**src/rtl/vector_alu_pkg.sv**
```systemverilog
// Shared types for the vector ALU: opcode encodings, pipeline states and a
// helper that locates a lane inside a packed vector.
package vector_alu_pkg;

  typedef enum logic [3:0] {
    OP_ADD  = 4'b0000,
    OP_SUB  = 4'b0001,
    OP_MULT = 4'b0010,
    OP_XOR  = 4'b0011,
    OP_ADDV = 4'b0100,
    OP_SUBV = 4'b0101,
    OP_XORV = 4'b0110,
    OP_SLV  = 4'b0111,
    OP_SRV  = 4'b1000,
    OP_SCLV = 4'b1001,
    OP_SCRV = 4'b1010,
    OP_NOP  = 4'b1111
  } opcode_e;

  typedef enum logic [1:0] {
    IDLE,
    FULL,
    MUL
  } state_e;

  // Bit position of the least significant bit of a lane.
  function automatic int lane_lsb(input int lane, input int lane_w);
    return lane * lane_w;
  endfunction

endpackage

```
**src/rtl/vector_alu_pipe_seq_multiplier.sv**
```systemverilog
// Radix-2 shift-add multiplier: one partial product per cycle for WIDTH
// cycles, keeping the low WIDTH bits of the unsigned product.
module seq_multiplier #(
  parameter int WIDTH = 32
) (
  input  logic             clk_sys,
  input  logic             rst,
  input  logic             start,
  input  logic [WIDTH-1:0] op_a,
  input  logic [WIDTH-1:0] op_b,
  output logic             busy,
  output logic             done,
  output logic [WIDTH-1:0] product
);

  logic [WIDTH-1:0] cnt_q, cnt_d;
  logic [WIDTH-1:0] acc_q, acc_d;
  logic [WIDTH-1:0] mcand_q, mcand_d;
  logic [WIDTH-1:0] mplier_q, mplier_d;
  logic [WIDTH-1:0] acc_step;

  assign acc_step = mplier_q[0] ? (acc_q + mcand_q) : acc_q;
  assign busy     = (cnt_q != '0);
  // The final step's sum is offered combinationally so the caller can load
  // it on the same edge the counter terminates.
  assign done     = (cnt_q == WIDTH'(1));
  assign product  = acc_step;

  always_comb begin
    cnt_d    = cnt_q;
    acc_d    = acc_q;
    mcand_d  = mcand_q;
    mplier_d = mplier_q;
    if (start) begin
      cnt_d    = WIDTH'(WIDTH);
      acc_d    = '0;
      mcand_d  = op_a;
      mplier_d = op_b;
    end else if (busy) begin
      cnt_d    = cnt_q - WIDTH'(1);
      acc_d    = acc_step;
      mcand_d  = mcand_q << 1;
      mplier_d = mplier_q >> 1;
    end
  end

  always_ff @(posedge clk_sys) begin
    if (rst) begin
      cnt_q    <= '0;
      acc_q    <= '0;
      mcand_q  <= '0;
      mplier_q <= '0;
    end else begin
      cnt_q    <= cnt_d;
      acc_q    <= acc_d;
      mcand_q  <= mcand_d;
      mplier_q <= mplier_d;
    end
  end

endmodule

```
**src/rtl/vector_alu_pipe.sv**
```systemverilog
// Execute-stage vector ALU with a registered, handshaked result and an
// iterative multiply.
//   state | meaning
//   IDLE  | no result held, ready for a new op
//   FULL  | result held on ALU_OUT/FLAGS, ready only when it drains
//   MUL   | multiply iterating, upstream stalled
module vector_alu_pipe
  import vector_alu_pkg::*;
#(
  parameter int LANES  = 4,
  parameter int LANE_W = 8
) (
  input  logic                       CLK,
  input  logic                       RST,
  input  logic                       IN_VALID,
  output logic                       IN_READY,
  input  logic [LANES*LANE_W-1:0]    SRC_A,
  input  logic [LANES*LANE_W-1:0]    SRC_B,
  input  logic [3:0]                 ALU_CONTROL,
  output logic                       OUT_VALID,
  input  logic                       OUT_READY,
  output logic [LANES*LANE_W-1:0]    ALU_OUT,
  output logic [LANES-1:0]           FLAGS
);

  localparam int WIDTH = LANES * LANE_W;
  localparam int SH_W  = $clog2(LANE_W);

  state_e            state_q, state_d;
  logic              out_valid_q, out_valid_d;
  logic [WIDTH-1:0]  alu_q, alu_d;
  logic [LANES-1:0]  flags_q, flags_d, zero_d;
  logic              load, accept, drain, is_single, mul_start;
  logic              mul_busy, mul_done;
  logic [WIDTH-1:0]  mul_product, lane_res, op_res;
  logic [SH_W-1:0]   shamt;
  opcode_e           op;

  assign op     = opcode_e'(ALU_CONTROL);
  assign shamt  = SRC_B[SH_W-1:0];
  assign accept = IN_VALID & IN_READY;
  assign drain  = out_valid_q & OUT_READY;

  for (genvar i = 0; i < LANES; i++) begin : g_lane
    localparam int LSB = lane_lsb(i, LANE_W);
    logic [LANE_W-1:0] la, lb, res;
    assign la = SRC_A[LSB +: LANE_W];
    assign lb = SRC_B[LSB +: LANE_W];
    always_comb begin
      res = '0;
      case (op)
        OP_ADDV: res = la + lb;
        OP_SUBV: res = la - lb;
        OP_XORV: res = la ^ lb;
        OP_SLV:  res = la << shamt;
        OP_SRV:  res = la >> shamt;
        OP_SCLV: res = (la << shamt) | (la >> (LANE_W - int'(shamt)));
        OP_SCRV: res = (la >> shamt) | (la << (LANE_W - int'(shamt)));
        default: res = '0;
      endcase
    end
    assign lane_res[LSB +: LANE_W] = res;
    assign zero_d[i] = ~|alu_d[LSB +: LANE_W];
  end

  always_comb begin
    op_res    = lane_res;
    is_single = 1'b1;
    case (op)
      OP_ADD:  op_res = SRC_A + SRC_B;
      OP_SUB:  op_res = SRC_A - SRC_B;
      OP_XOR:  op_res = SRC_A ^ SRC_B;
      OP_ADDV, OP_SUBV, OP_XORV, OP_SLV, OP_SRV, OP_SCLV, OP_SCRV: is_single = 1'b1;
      default: is_single = 1'b0;
    endcase
  end

  seq_multiplier #(.WIDTH(WIDTH)) u_mult (
    .clk_sys (CLK),
    .rst     (RST),
    .start   (mul_start),
    .op_a    (SRC_A),
    .op_b    (SRC_B),
    .busy    (mul_busy),
    .done    (mul_done),
    .product (mul_product)
  );

  // Next state; a drain in FULL falls through to the IDLE accept path so
  // back-to-back ops issue every cycle.
  always_comb begin
    state_d   = state_q;
    mul_start = 1'b0;
    case (state_q)
      IDLE, FULL: begin
        if (drain) state_d = IDLE;
        if (accept) begin
          if (op == OP_MULT) begin
            mul_start = 1'b1;
            state_d   = MUL;
          end else if (is_single) begin
            state_d = FULL;
          end
        end
      end
      MUL: if (mul_busy && mul_done) state_d = FULL;
      default: state_d = IDLE;
    endcase
  end

  always_comb begin
    alu_d = alu_q;
    load  = 1'b0;
    if (state_q == MUL) begin
      if (mul_busy && mul_done) begin
        alu_d = mul_product;
        load  = 1'b1;
      end
    end else if (accept && is_single) begin
      alu_d = op_res;
      load  = 1'b1;
    end
    flags_d     = load ? zero_d : flags_q;
    out_valid_d = (state_d == FULL);
  end

  always_comb begin
    IN_READY = 1'b0;
    if (!RST) begin
      case (state_q)
        IDLE:    IN_READY = 1'b1;
        FULL:    IN_READY = OUT_READY;
        default: IN_READY = 1'b0;
      endcase
    end
  end

  always_ff @(posedge CLK) begin
    if (RST) begin
      state_q     <= IDLE;
      out_valid_q <= 1'b0;
      alu_q       <= '0;
      flags_q     <= '0;
    end else begin
      state_q     <= state_d;
      out_valid_q <= out_valid_d;
      alu_q       <= alu_d;
      flags_q     <= flags_d;
    end
  end

  assign OUT_VALID = out_valid_q;
  assign ALU_OUT   = alu_q;
  assign FLAGS     = flags_q;

endmodule

```
**config.mk**
```make
export PLATFORM = ihp-sg13g2
export DESIGN_NAME = vector_alu_pipe
export DESIGN_NICKNAME = d
export VERILOG_FILES = /design/src/rtl/vector_alu_pkg.sv /design/src/rtl/vector_alu_pipe_seq_multiplier.sv /design/src/rtl/vector_alu_pipe.sv
export SDC_FILE = /design/constraint.sdc
export NUM_CORES = 1
export LEC_CHECK = 0
export BUFFER_PORTS_ARGS = -buffer_cell sg13g2_buf_2
export CAP_MARGIN = 0
export CORE_UTILIZATION = 40
export CTS_CLUSTER_SIZE = 7
export DETAILED_ROUTE_END_ITERATION = 6
export HOLD_SLACK_MARGIN = 0.05
export MAX_ROUTING_LAYER = Metal4
export PLACE_DENSITY_LB_ADDON = 0.05
export SLEW_MARGIN = 0
export SYNTH_ARGS = -nofsm -noshare
export SYNTH_HDL_FRONTEND = slang
export SYNTH_SLANG_ARGS = --single-unit
```
**constraint.sdc**
```tcl
create_clock -name CLK -period 6.35 [get_ports CLK]
set_clock_uncertainty 0.2 [all_clocks]
set_input_delay 1.905 -clock CLK [delete_from_list [all_inputs] [get_ports CLK]]
set_output_delay 1.905 -clock CLK [all_outputs]
set_load 0.02 [all_outputs]
```
==> key figures, run 1 <==
Run status
  • Outcome: finished with violations
  • Failing checks: fanout limit

Clock network
  • CTS Sinks: 166
  • Post-CTS Setup Bufs: 0
  • Total CTS buffers: 49
  • CTS tree: done
  • CTS H-tree depth: 5
  • Root buffer cell: buf_16
  • Post-CTS Hold Fix Bufs: 0
  • Clock transition at the registers of the reported paths: roughly 20 ps
  • Clk buf depth: 3
  • Resized Gates After CTS: 0
  • Clock latency on the worst-skew pair: 330 ps

Min path
  • Worst hold path class: reg2reg

STA
  • Final worst-path cycle share: between 80% and 90%
  • Setup WS post-layout: between 900 and 1000 ps
  • Worst slew margin: a little under half
  • Fin Setup TNS: 0 ps
  • Finish-stage setup viols: 0
  • Worst Tran Pin Value: between 1000 and 1500 ps
  • RSZ-0062 raised after global routing: no
  • Achievable Freq: between 0.15 and 0.2 GHz
  • Max-fanout violation count: 1
  • Final hold vios: 0
  • Final hold slack: 105 ps
  • Final critical-path required period: 5400 ps
  • Max Slew Vio Count: 0

Critical path
  • Worst Path Arrival: 5400 ps
  • Crit Path Max Fanout: 8
  • WP data required: about 6400 ps
  • Crit start category: primary input
  • Crit path capture type: flip-flop
  • Most used cell, CP: a221oi_1
  • Largest stage delay on the critical path: between 400 and 500 ps
  • WS Path Type: in2reg
  • Cell chain of the critical path: buf_2 -> nor4_2 -> nand4_1 -> o21ai_1 -> xnor2_1 -> a221oi_1 -> a221oi_1 -> nand4_1 -> a21oi_2 -> o21ai_1 -> a221oi_1 -> nor2_2 -> xor2_1 -> a221oi_1 -> o21ai_1 -> or4_1 -> a21oi_1
  • Slowest stage cell, crit path: nand4_1

Layout
  • Diodes inserted: 0
  • Fillers: between 5000 and 6000
  • Final Util: 44.7%
  • Commonest cells after routing, fill and taps aside: nor2_1 (426), nand2_1 (273), buf_1 (242)
  • Post-layout nets: around 3100
  • Fin area: 0.0372 mm2
  • Area growth from synthesis to layout: 10.3%
  • Finished Layout Cells: 3047
  • Commonest non-fill, non-tap cell in the layout: nor2_1
  • Share of layout cells above drive strength 1: under 10%

Global route
  • GRT Total Usage: 17.3%
  • First-pass GRT wire length: ~150 mm
  • Initial antenna violation count: 0
  • Vias in the first global route: around 20000
  • Grt ovf: 0
  • Pin count of the biggest net entering global routing: 17

Placed design
  • IO Port Bufs: approximately 110
  • Hpwl dp: approximately 85 mm
  • Pre-CTS setup slack: ~690 ps
  • GPL Wtd Cong: around 0.71
  • Placed Instance Area: around 0.035 mm2
  • Placed Cells: roughly 3000

Logic synthesis
  • Synth Instances: 2832
  • Synthesized flop and latch total: around 170
  • Simple-gate portion of the synthesized area: a little under a third
  • Multiplexer share of the synthesized area: roughly 5%
  • Ys Warns: 1
  • Avg Cell Area, Syn: around 12 um2
  • Synth unique cells: 35
  • Xor/xnor share of the synthesized area: roughly 11%
  • Post-Synthesis Cell Area: between 0.03 and 0.04 mm2
  • Most used DFF post-synth: dfrbpq_1
  • Sequential cell area fraction in the yosys report: around a quarter
  • Main combinational cell family by area after synthesis: simple AND/OR/NAND/NOR gates
  • Compound-Gate Fraction of Synth Area: between 15 and 20%

Pwr
  • Leakage: between 2000 and 3000 nW
  • Peak VDD IR: about 3600 uV
  • Pwr per Cell Area: between 100 and 150 mW/mm2
  • Final Power: ~4.2 mW

Routing
  • Iter 0 DRT Violations: 1555
  • WL final: just over 100 mm
  • Via density: 6.72
  • Via count: a little over 20000
  • DR WL/cell: between 30 and 40 um
  • Antenna-violating nets left: 0
  • Residual DRC: 0
  • Metal3 routed WL: about 47 mm
  • DRT Metal2 WL: 48.9 mm
  • Wire length on Metal4: about 7 mm
  • Detailed Routing Iterations Pass 1: 7

Die
  • IO Count: 110
  • Initial core utilization: roughly two fifths
  • Rows: 76
  • Die width: between 300 and 400 um
  • Die ar.: roughly 0.11 mm2
  • CORE AREA: approximately 0.083 mm2
  • Die Height: between 300 and 400 um
  • Tap cells: 0

Flow run
  • # Max-Cap Violations: 0
-- routing by layer --
metal	share of wire [%]	up-vias	global-route usage [%]
Metal3	46	922	20.5
Metal5	0	-	-
Metal4	6.8	0	0.761
Metal2	47	9563	29.9
Metal1	-	9982	-
-- report_power, final --
part           internal, mW  switching (mW)
sequential             1.57          0.0581
clock                  1.12           0.433
combinational         0.404           0.594
total                  3.09            1.09
-- path summary, 6_finish.rpt --
| path | end | slack (ps) | startpoint | cells after the start |
|---|---|---|---|---|
| max | FLAGS[2]$_SDFFE_PP0P_ | 950 | SRC_B[7] | 17 |
| min | u_mult.cnt_q[23]$_SDFFE_PP0P_ | 110 | u_mult.cnt_q[23]$_SDFFE_PP0P_ | 2 |
| max reg2reg | FLAGS[3]$_SDFFE_PP0P_ | 2400 | u_mult.mcand_q[7]$_SDFFE_PP0P_ | 16 |
| min reg2reg | u_mult.cnt_q[23]$_SDFFE_PP0P_ | 110 | u_mult.cnt_q[23]$_SDFFE_PP0P_ | 2 |
-- sequential cells by signal, indices dropped and copies added (netlist names) --
name / count
OUT_VALID: 1
u_mult.acc_q: 32
state_q: 1
u_mult.cnt_q: 32
ALU_OUT: 32
u_mult.mcand_q: 32
FLAGS: 4
u_mult.mplier_q: 32
-- area by class of cell --
type / instances / area [um2] / area share [%]
Clock inverter: 6 / 32.7 / 0.0877
Timing Repair Buffer: 359 / 2840 / 7.63
Tie cell: 166 / 1200 / 3.23
Sequential cell: 166 / 8130 / 21.8
Inverter: 73 / 397 / 1.07
Clock buffer: 49 / 2220 / 5.97
Multi-Input combinational cell: 2228 / 22400 / 60.2
-- cells by family after synthesis --
kind of cell / Yosys count
simple gates: 1274
compound gates: 610
buf+inv: 437
xor+xnor: 258
flops: 166
mux: 86
other cells: 1
-- synthesized netlist by cell type, types with 31 or more instances --
cell type / n / share of area [%]
nor3_1: 164 / 4.4
nand2b_1: 52 / 1.4
nand3_1: 85 / 2.3
or2_1: 37 / 0.99
dfrbpq_1: 166 / 24
buf_1: 329 / 7.1
nand2_1: 273 / 5.9
xnor2_1: 189 / 8.1
a221oi_1: 81 / 3.5
inv_1: 73 / 1.2
nor4_1: 36 / 1.2
a22oi_1: 58 / 1.9
mux2_1: 81 / 4.4
and2_1: 54 / 1.5
o21ai_1: 231 / 6.2
a21o_1: 37 / 1.4
nand4_1: 31 / 1.0
xor2_1: 69 / 3.0
a21oi_1: 201 / 5.4
nor2b_1: 36 / 0.97
nor2_1: 426 / 9.2
-- worst max-delay path: cells and delay by family --
| kind | cells | cell delay [ps] |
|---|---|---|
| AOI/OAI and AO/OA | 9 | 1620 |
| and+or+nand+nor | 5 | 1330 |
| xor gates and xnor gates | 2 | 430 |
| buffers and inverters | 1 | 130 |
Power figures use the tool's default switching activity.
==> run 2: changes to the inputs <==
--- a/config.mk
+++ b/config.mk
@@ -5,14 +5,15 @@
 export SDC_FILE = /design/constraint.sdc
 export NUM_CORES = 1
 export LEC_CHECK = 0
-export BUFFER_PORTS_ARGS = -buffer_cell sg13g2_buf_2
+export ABC_AREA = 1
 export CAP_MARGIN = 0
 export CORE_UTILIZATION = 40
 export CTS_CLUSTER_SIZE = 7
 export DETAILED_ROUTE_END_ITERATION = 6
+export DONT_BUFFER_PORTS = 1
 export HOLD_SLACK_MARGIN = 0.05
 export MAX_ROUTING_LAYER = Metal4
-export PLACE_DENSITY_LB_ADDON = 0.05
+export PLACE_DENSITY = 0.55
 export SLEW_MARGIN = 0
 export SYNTH_ARGS = -nofsm -noshare
 export SYNTH_HDL_FRONTEND = slang
==> run 2 against run 1 <==
Net effect:
- the flow still finishes with violations (fanout limit)
- wire length shrank 12%
- sequential power up 4%
- critical path depth up 15
- highest routed layer unchanged
- cell count decreased by 0.46%
- clock power barely moved
- design area shrank 8.7%
- via count shrank 5.7%
- combinational power fell by 8.8%
- largest cell class unchanged
- area after synthesis shrank 7.4%
- flip-flop and latch count unchanged
- non-clock buffer count decreased by 200
- register-to-register slack better by 70 ps
==> key figures, run 2 <==
Logic synthesis
  • Synth top area cells: dfrbpq_1 (26%), nand2_1 (11%), a21oi_1 (10%)
  • Synth unique cells: 38
  • Post-Synthesis Cell Area: between 0.03 and 0.04 mm2
  • Sequential cell area fraction in the yosys report: between 20% and 30%
  • Ys Warns: 1
  • Cell taking the most area after synthesis: dfrbpq_1
  • Synthesized flop and latch total: 166
  • Avg Cell Area, Syn: approximately 11 um2
  • Synth Instances: between 2000 and 3000
  • Count leader, synth: nand2_1
  • Synth cell count leaders: nand2_1 (483), inv_1 (369), a21oi_1 (355)
  • Top-area cell type share of the netlist area: between 20% and 30%
  • Most used DFF post-synth: dfrbpq_1

Routing
  • Iter 0 DRT Violations: between 1500 and 2000
  • Via count: between 15000 and 20000
  • Antenna-violating nets left: 0
  • Via density: between 6 and 7
  • DR WL/cell: between 20 and 30 um
  • Residual DRC: 0
  • WL final: just over 90 mm
  • Detailed Routing Iterations Pass 1: 5

Layout
  • Finished Layout Cells: 3033
  • Commonest non-fill, non-tap cell in the layout: nand2_1
  • Commonest cells after routing, fill and taps aside: nand2_1 (483), inv_1 (375), a21oi_1 (355)
  • Final Util: roughly 44%
  • Post-layout nets: just over 3000
  • Share of layout cells above drive strength 1: roughly 5.3%
  • Fillers: around 5100
  • Diodes inserted: 0
  • Area growth from synthesis to layout: 8.66%

Global route
  • Grt ovf: 0
  • Metal2 global-route usage: between 20 and 30%
  • First-pass GRT wire length: 134 mm
  • GRT Total Usage: around 16%
  • Initial antenna violation count: 0
  • GR Util Metal4: less than 1%
  • Vias in the first global route: approximately 18000
  • Most used routing layer: Metal2
  • Metal3 usage: about 20%
  • Pin count of the biggest net entering global routing: 54

Critical path
  • Reg2Reg Setup Slack: ~2500 ps
  • Crit start category: primary input
  • Reg-to-reg endpoint: FLAGS[3]$_SDFFE_PP0P_
  • Reg2reg start: u_mult.mcand_q[0]$_SDFFE_PP0P_
  • WP data required: around 6300 ps
  • Crit Path Max Fanout: 7
  • Crit path capture type: flip-flop
  • Most used cell, CP: nand3_1
  • WS Path Type: in2reg
  • Setup crit start: ALU_CONTROL[2]
  • Slowest stage cell, crit path: nor4_1
  • Length in cells of the worst reg-to-reg path: 40
  • Destination of the critical timing path: FLAGS[2]$_SDFFE_PP0P_
  • Largest stage delay on the critical path: 350 ps
  • Worst Path Arrival: about 5600 ps

Die
  • Die Height: between 300 and 400 um
  • CORE AREA: between 0.07 and 0.08 mm2
  • Initial core utilization: slightly above 40%
  • Die ar.: approximately 0.1 mm2
  • Rows: 73
  • Die width: between 300 and 400 um
  • IO Count: between 100 and 150
  • Tap cells: 0

Clock network
  • CTS H-tree depth: 5
  • Post-CTS Hold Fix Bufs: 0
  • Resized Gates After CTS: 0
  • Clock latency on the worst-skew pair: between 300 and 400 ps
  • Root buffer cell: buf_16
  • Total CTS buffers: between 40 and 50
  • Clock transition at the registers of the reported paths: 20 ps
  • CTS tree: done
  • CTS Sinks: ~170
  • Clk buf depth: 3
  • Post-CTS Setup Bufs: 0

STA
  • RSZ-0062 raised after global routing: no
  • Achievable Freq: between 0.15 and 0.2 GHz
  • Fin Setup TNS: 0 ps
  • Finish-stage setup viols: 0
  • Worst slew margin: between 70% and 80%
  • Worst Tran Pin Value: roughly 710 ps
  • Max-fanout violation count: 1
  • Final worst-path cycle share: roughly nine tenths
  • Max Slew Vio Count: 0
  • Setup WS post-layout: just over 700 ps
  • Final hold vios: 0
  • Final critical-path required period: ~5600 ps
  • Final hold slack: 89.0 ps

Placed design
  • Placed Cells: 2978
  • GPL Wtd Cong: 0.709
  • IO Port Bufs: 0
  • Pre-CTS setup slack: 527 ps
  • Hpwl dp: roughly 74 mm

Run status
  • Outcome: finished with violations
  • Failing checks: fanout limit

Flow run
  • # Max-Cap Violations: 0

Pwr
  • Leakage: around 2800 nW
  • Logic pwr share: between 20% and 30%
  • Sw power: 1.10 mW
  • Reg power frac: 40.7%
  • Peak VDD IR: about 9000 uV
  • Pwr per Cell Area: 122 mW/mm2
  • Sw Share: between 20% and 30%
  • Clock power frac: between 30% and 40%
  • Int Pwr: a little over 3 mW

Min path
  • Worst hold path class: reg2reg
==> run 2: worst min-delay path by stage <==
stage,startpoint,end,slack (ps),cells past startpoint
CTS,u_mult.mplier_q[1]$_SDFFE_PP0P_,u_mult.mplier_q[1]$_SDFFE_PP0P_,90,2
global placement,u_mult.mplier_q[1]$_SDFFE_PP0P_,u_mult.mplier_q[1]$_SDFFE_PP0P_,80,2
finish,u_mult.mplier_q[3]$_SDFFE_PP0P_,u_mult.mplier_q[3]$_SDFFE_PP0P_,90,2
detailed placement,u_mult.mplier_q[1]$_SDFFE_PP0P_,u_mult.mplier_q[1]$_SDFFE_PP0P_,80,2
global route,u_mult.mplier_q[24]$_SDFFE_PP0P_,u_mult.mplier_q[24]$_SDFFE_PP0P_,110,2
floorplan,u_mult.mplier_q[1]$_SDFFE_PP0P_,u_mult.mplier_q[1]$_SDFFE_PP0P_,70,2
==> run 2: worst max-delay path, delay by kind of cell <==
| kind | cells | cell delay (ps) |
|---|---|---|
| AO/OA/AOI/OAI | 2 | 290 |
| XOR/XNOR | 1 | 120 |
| buffers and inverters | 2 | 260 |
| AND/OR/NAND/NOR | 27 | 3030 |
==> run 2: area by class of cell <==
cell class,count,area (um2),area share [%]
repair buffers,159,1160,3.43
clock buffers,49,2220,6.54
tie cells,166,1200,3.55
flip-flops and latches,166,8130,23.9
clock inverters,6,32.7,0.0961
inverters,392,2200,6.49
multi-input cells,2095,19000,56.0
==> run 2: logic make-up (layout without fill, tap and decap cells) <==
kind of cell | after synthesis | after routing | share of synthesized area (%)
buf+inv | 609 | 606 | 13.2
other cells | 1 | 166 | 0.0232
flops | 166 | 166 | 26.0
xor+xnor | 118 | 118 | 5.48
compound gates | 806 | 806 | 24.7
simple gates | 1171 | 1171 | 30.6
==> run 2: stage by stage <==
stage	power (mW)	area, um2
floorplan	2.42	32500
global placement	2.58	31700
detailed placement	2.60	31700
CTS	4.17	34000
global route	4.36	34000
finish	4.16	34000
==> run 2: routing by layer <==
layer / up-vias / routed length (um)
Metal2: 8845 / 42200
Metal5: - / 0
Metal3: 865 / 42600
Metal4: 0 / 5880
Metal1: 9594 / -
==> run 2: power groups by stage <==
stage | registers (mW) | logic, mW | clock network [mW]
after floorplan | 1.67 | 0.747 | 0
after global placement | 1.70 | 0.881 | 0
after detailed placement | 1.71 | 0.894 | 0
after CTS | 1.70 | 0.898 | 1.57
after global routing | 1.71 | 1.03 | 1.62
final | 1.69 | 0.911 | 1.55
==> run 3: changes to the inputs <==
--- a/config.mk
+++ b/config.mk
@@ -11,6 +11,7 @@
 export CTS_CLUSTER_SIZE = 7
 export DETAILED_ROUTE_END_ITERATION = 6
 export DONT_BUFFER_PORTS = 1
+export GPL_TIMING_DRIVEN = 1
 export HOLD_SLACK_MARGIN = 0.05
 export MAX_ROUTING_LAYER = Metal4
 export PLACE_DENSITY = 0.55
==> constraint.sdc (replaced) <==
create_clock -name CLK -period 7.1 [get_ports CLK]
set_clock_uncertainty 0.2 [all_clocks]
set_input_delay 2.13 -clock CLK [delete_from_list [all_inputs] [get_ports CLK]]
set_output_delay 2.13 -clock CLK [all_outputs]
set_load 0.02 [all_outputs]
==> run 3 against run 2 <==
Net effect:
- the flow still finishes with violations (fanout limit)
- flip-flop and latch count unchanged
- highest routed layer unchanged
- combinational power decreased by 10%
- non-clock buffer count decreased by 2
- sequential share of layout area about the same
- largest cell class unchanged
- cell count about the same
- die area unchanged
- sequential power decreased by 10%
- critical path depth increased by 10
==> key figures, run 3 (synthesis results as in run 2) <==
Routing
  • Antenna-violating nets left: 0
  • Detailed Routing Iterations Pass 1: 7
  • Iter 0 DRT Violations: 1464
  • Wire length on Metal4: about 6.9 mm
  • Via density: 6.41
  • Via count: 19400
  • DRT Metal2 WL: 42.0 mm
  • DR WL/cell: ~30 um
  • WL final: between 90 and 100 mm
  • Residual DRC: 0
  • Metal3 routed WL: about 43 mm

Layout
  • Share of layout cells above drive strength 1: 5.21%
  • Fin area: between 0.03 and 0.04 mm2
  • Commonest non-fill, non-tap cell in the layout: nand2_1
  • Diodes inserted: 0
  • Final Util: 44.1%
  • Commonest cells after routing, fill and taps aside: nand2_1 (483), inv_1 (375), a21oi_1 (355)
  • Post-layout nets: between 3000 and 4000
  • Area growth from synthesis to layout: 8.60%

STA
  • Setup WS post-layout: between 1000 and 1500 ps
  • Worst Tran Pin Value: between 600 and 700 ps
  • Max-fanout violation count: 1
  • Finish-stage setup viols: 0
  • Max Slew Vio Count: 0
  • Achievable Freq: between 0.15 and 0.2 GHz
  • RSZ-0062 raised after global routing: no
  • Final worst-path cycle share: about 84%
  • Final hold slack: between 80 and 90 ps
  • Final hold vios: 0
  • Fin Setup TNS: 0 ps
  • Worst slew margin: between 70% and 80%
  • Final critical-path required period: between 5000 and 6000 ps

Clock network
  • Post-CTS Setup Bufs: 0
  • Clock latency on the worst-skew pair: around 310 ps
  • CTS H-tree depth: 5
  • Post-CTS Hold Fix Bufs: 0
  • Root buffer cell: buf_16
  • Resized Gates After CTS: 0
  • CTS Sinks: approximately 170
  • Total CTS buffers: roughly 50
  • Clk buf depth: 3
  • Clock transition at the registers of the reported paths: roughly 20 ps
  • CTS tree: done

Die
  • Initial core utilization: approximately 40%
  • Rows: 73
  • Die width: 315 um
  • Tap cells: 0
  • CORE AREA: roughly 0.077 mm2
  • IO Count: 110
  • Die ar.: approximately 0.099 mm2
  • Die Height: 315 um

Critical path
  • Crit path capture type: flip-flop
  • Most used cell, CP: nand2_2
  • WP data required: 7080 ps
  • CP delay by family, top: simple AND/OR/NAND/NOR gates
  • Crit path buf inv count: 1
  • Crit start category: primary input
  • Worst Path Arrival: between 5000 and 6000 ps
  • WS Path Type: in2reg
  • Crit Path Max Fanout: 53
  • Largest stage delay on the critical path: roughly 240 ps
  • Slowest stage cell, crit path: nand3_1

Global route
  • GRT Total Usage: approximately 17%
  • Vias in the first global route: roughly 18000
  • Initial antenna violation count: 0
  • First-pass GRT wire length: about 130 mm
  • Pin count of the biggest net entering global routing: 54
  • Grt ovf: 0

Run status
  • Outcome: finished with violations
  • Failing checks: fanout limit

Placed design
  • Placed Instance Area: between 0.03 and 0.04 mm2
  • Hpwl dp: between 70 and 80 mm
  • Pre-CTS setup slack: 847 ps
  • GPL Wtd Cong: approximately 0.7
  • IO Port Bufs: 0

Pwr
  • Peak VDD IR: ~2800 uV
  • Int Pwr: between 2 and 3 mW
  • Sw power: just under 1 mW
  • Pwr per Cell Area: 110 mW/mm2
  • Logic pwr share: about 22%
  • Reg power frac: between 40% and 50%
  • Clock power frac: a little under two fifths
  • Sw Share: about a quarter
  • Leakage: between 2000 and 3000 nW

Flow run
  • # Max-Cap Violations: 0

Min path
  • Worst hold path class: reg2reg
[run 3: through the flow]
step	power (mW)	instances
3_5_place_dp	2.33	2976
2_1_floorplan	2.16	3036
4_1_cts	3.73	3031
5_1_grt	3.90	3031
3_3_place_gp	2.31	2976
6_report	3.72	3031
[run 3: metal layers]
metal,part of all wire (%),track usage (%),vias up
Metal1,-,-,9595
Metal2,46,27.6,8968
Metal3,47,20.4,858
Metal4,7.5,0.834,0
Metal5,0,-,-
[run 3: final timing paths]
check / endpoint / slack (ps) / depth (start not counted) / startpoint
max reg2reg: u_mult.mplier_q[28]$_SDFFE_PP0P_ / 3180 / 34 / u_mult.cnt_q[0]$_SDFFE_PP0P_
min reg2reg: u_mult.mplier_q[24]$_SDFFE_PP0P_ / 90 / 2 / u_mult.mplier_q[24]$_SDFFE_PP0P_
max: FLAGS[3]$_SDFFE_PP0P_ / 1120 / 42 / SRC_B[0]
min: u_mult.mplier_q[24]$_SDFFE_PP0P_ / 90 / 2 / u_mult.mplier_q[24]$_SDFFE_PP0P_
[run 3: worst min-delay path, delay by kind of cell (launching register included)]
kind	cells	cell delay (ps)
DFF	1	160
buffers and inverters	1	40
AOI/OAI and AO/OA	1	50
[run 3: power groups by stage]
stage          Combinational (mW)  Clock, mW  Sequential (mW)
3_5_place_dp                0.803          0             1.53
5_1_grt                     0.918       1.45             1.53
3_3_place_gp                0.790          0             1.52
6_report                    0.818       1.39             1.52
2_1_floorplan               0.668          0             1.50
4_1_cts                     0.807       1.41             1.52
[run 3: cell type report]
type | instances | area, um2
Timing Repair Buffer | 157 | 1150
Clock inverter | 6 | 32.7
Multi-Input combinational cell | 2095 | 19000
Fill cell | 5074 | 43100
Sequential cell | 166 | 8130
Clock buffer | 49 | 2220
Tie cell | 166 | 1200
Inverter | 392 | 2200
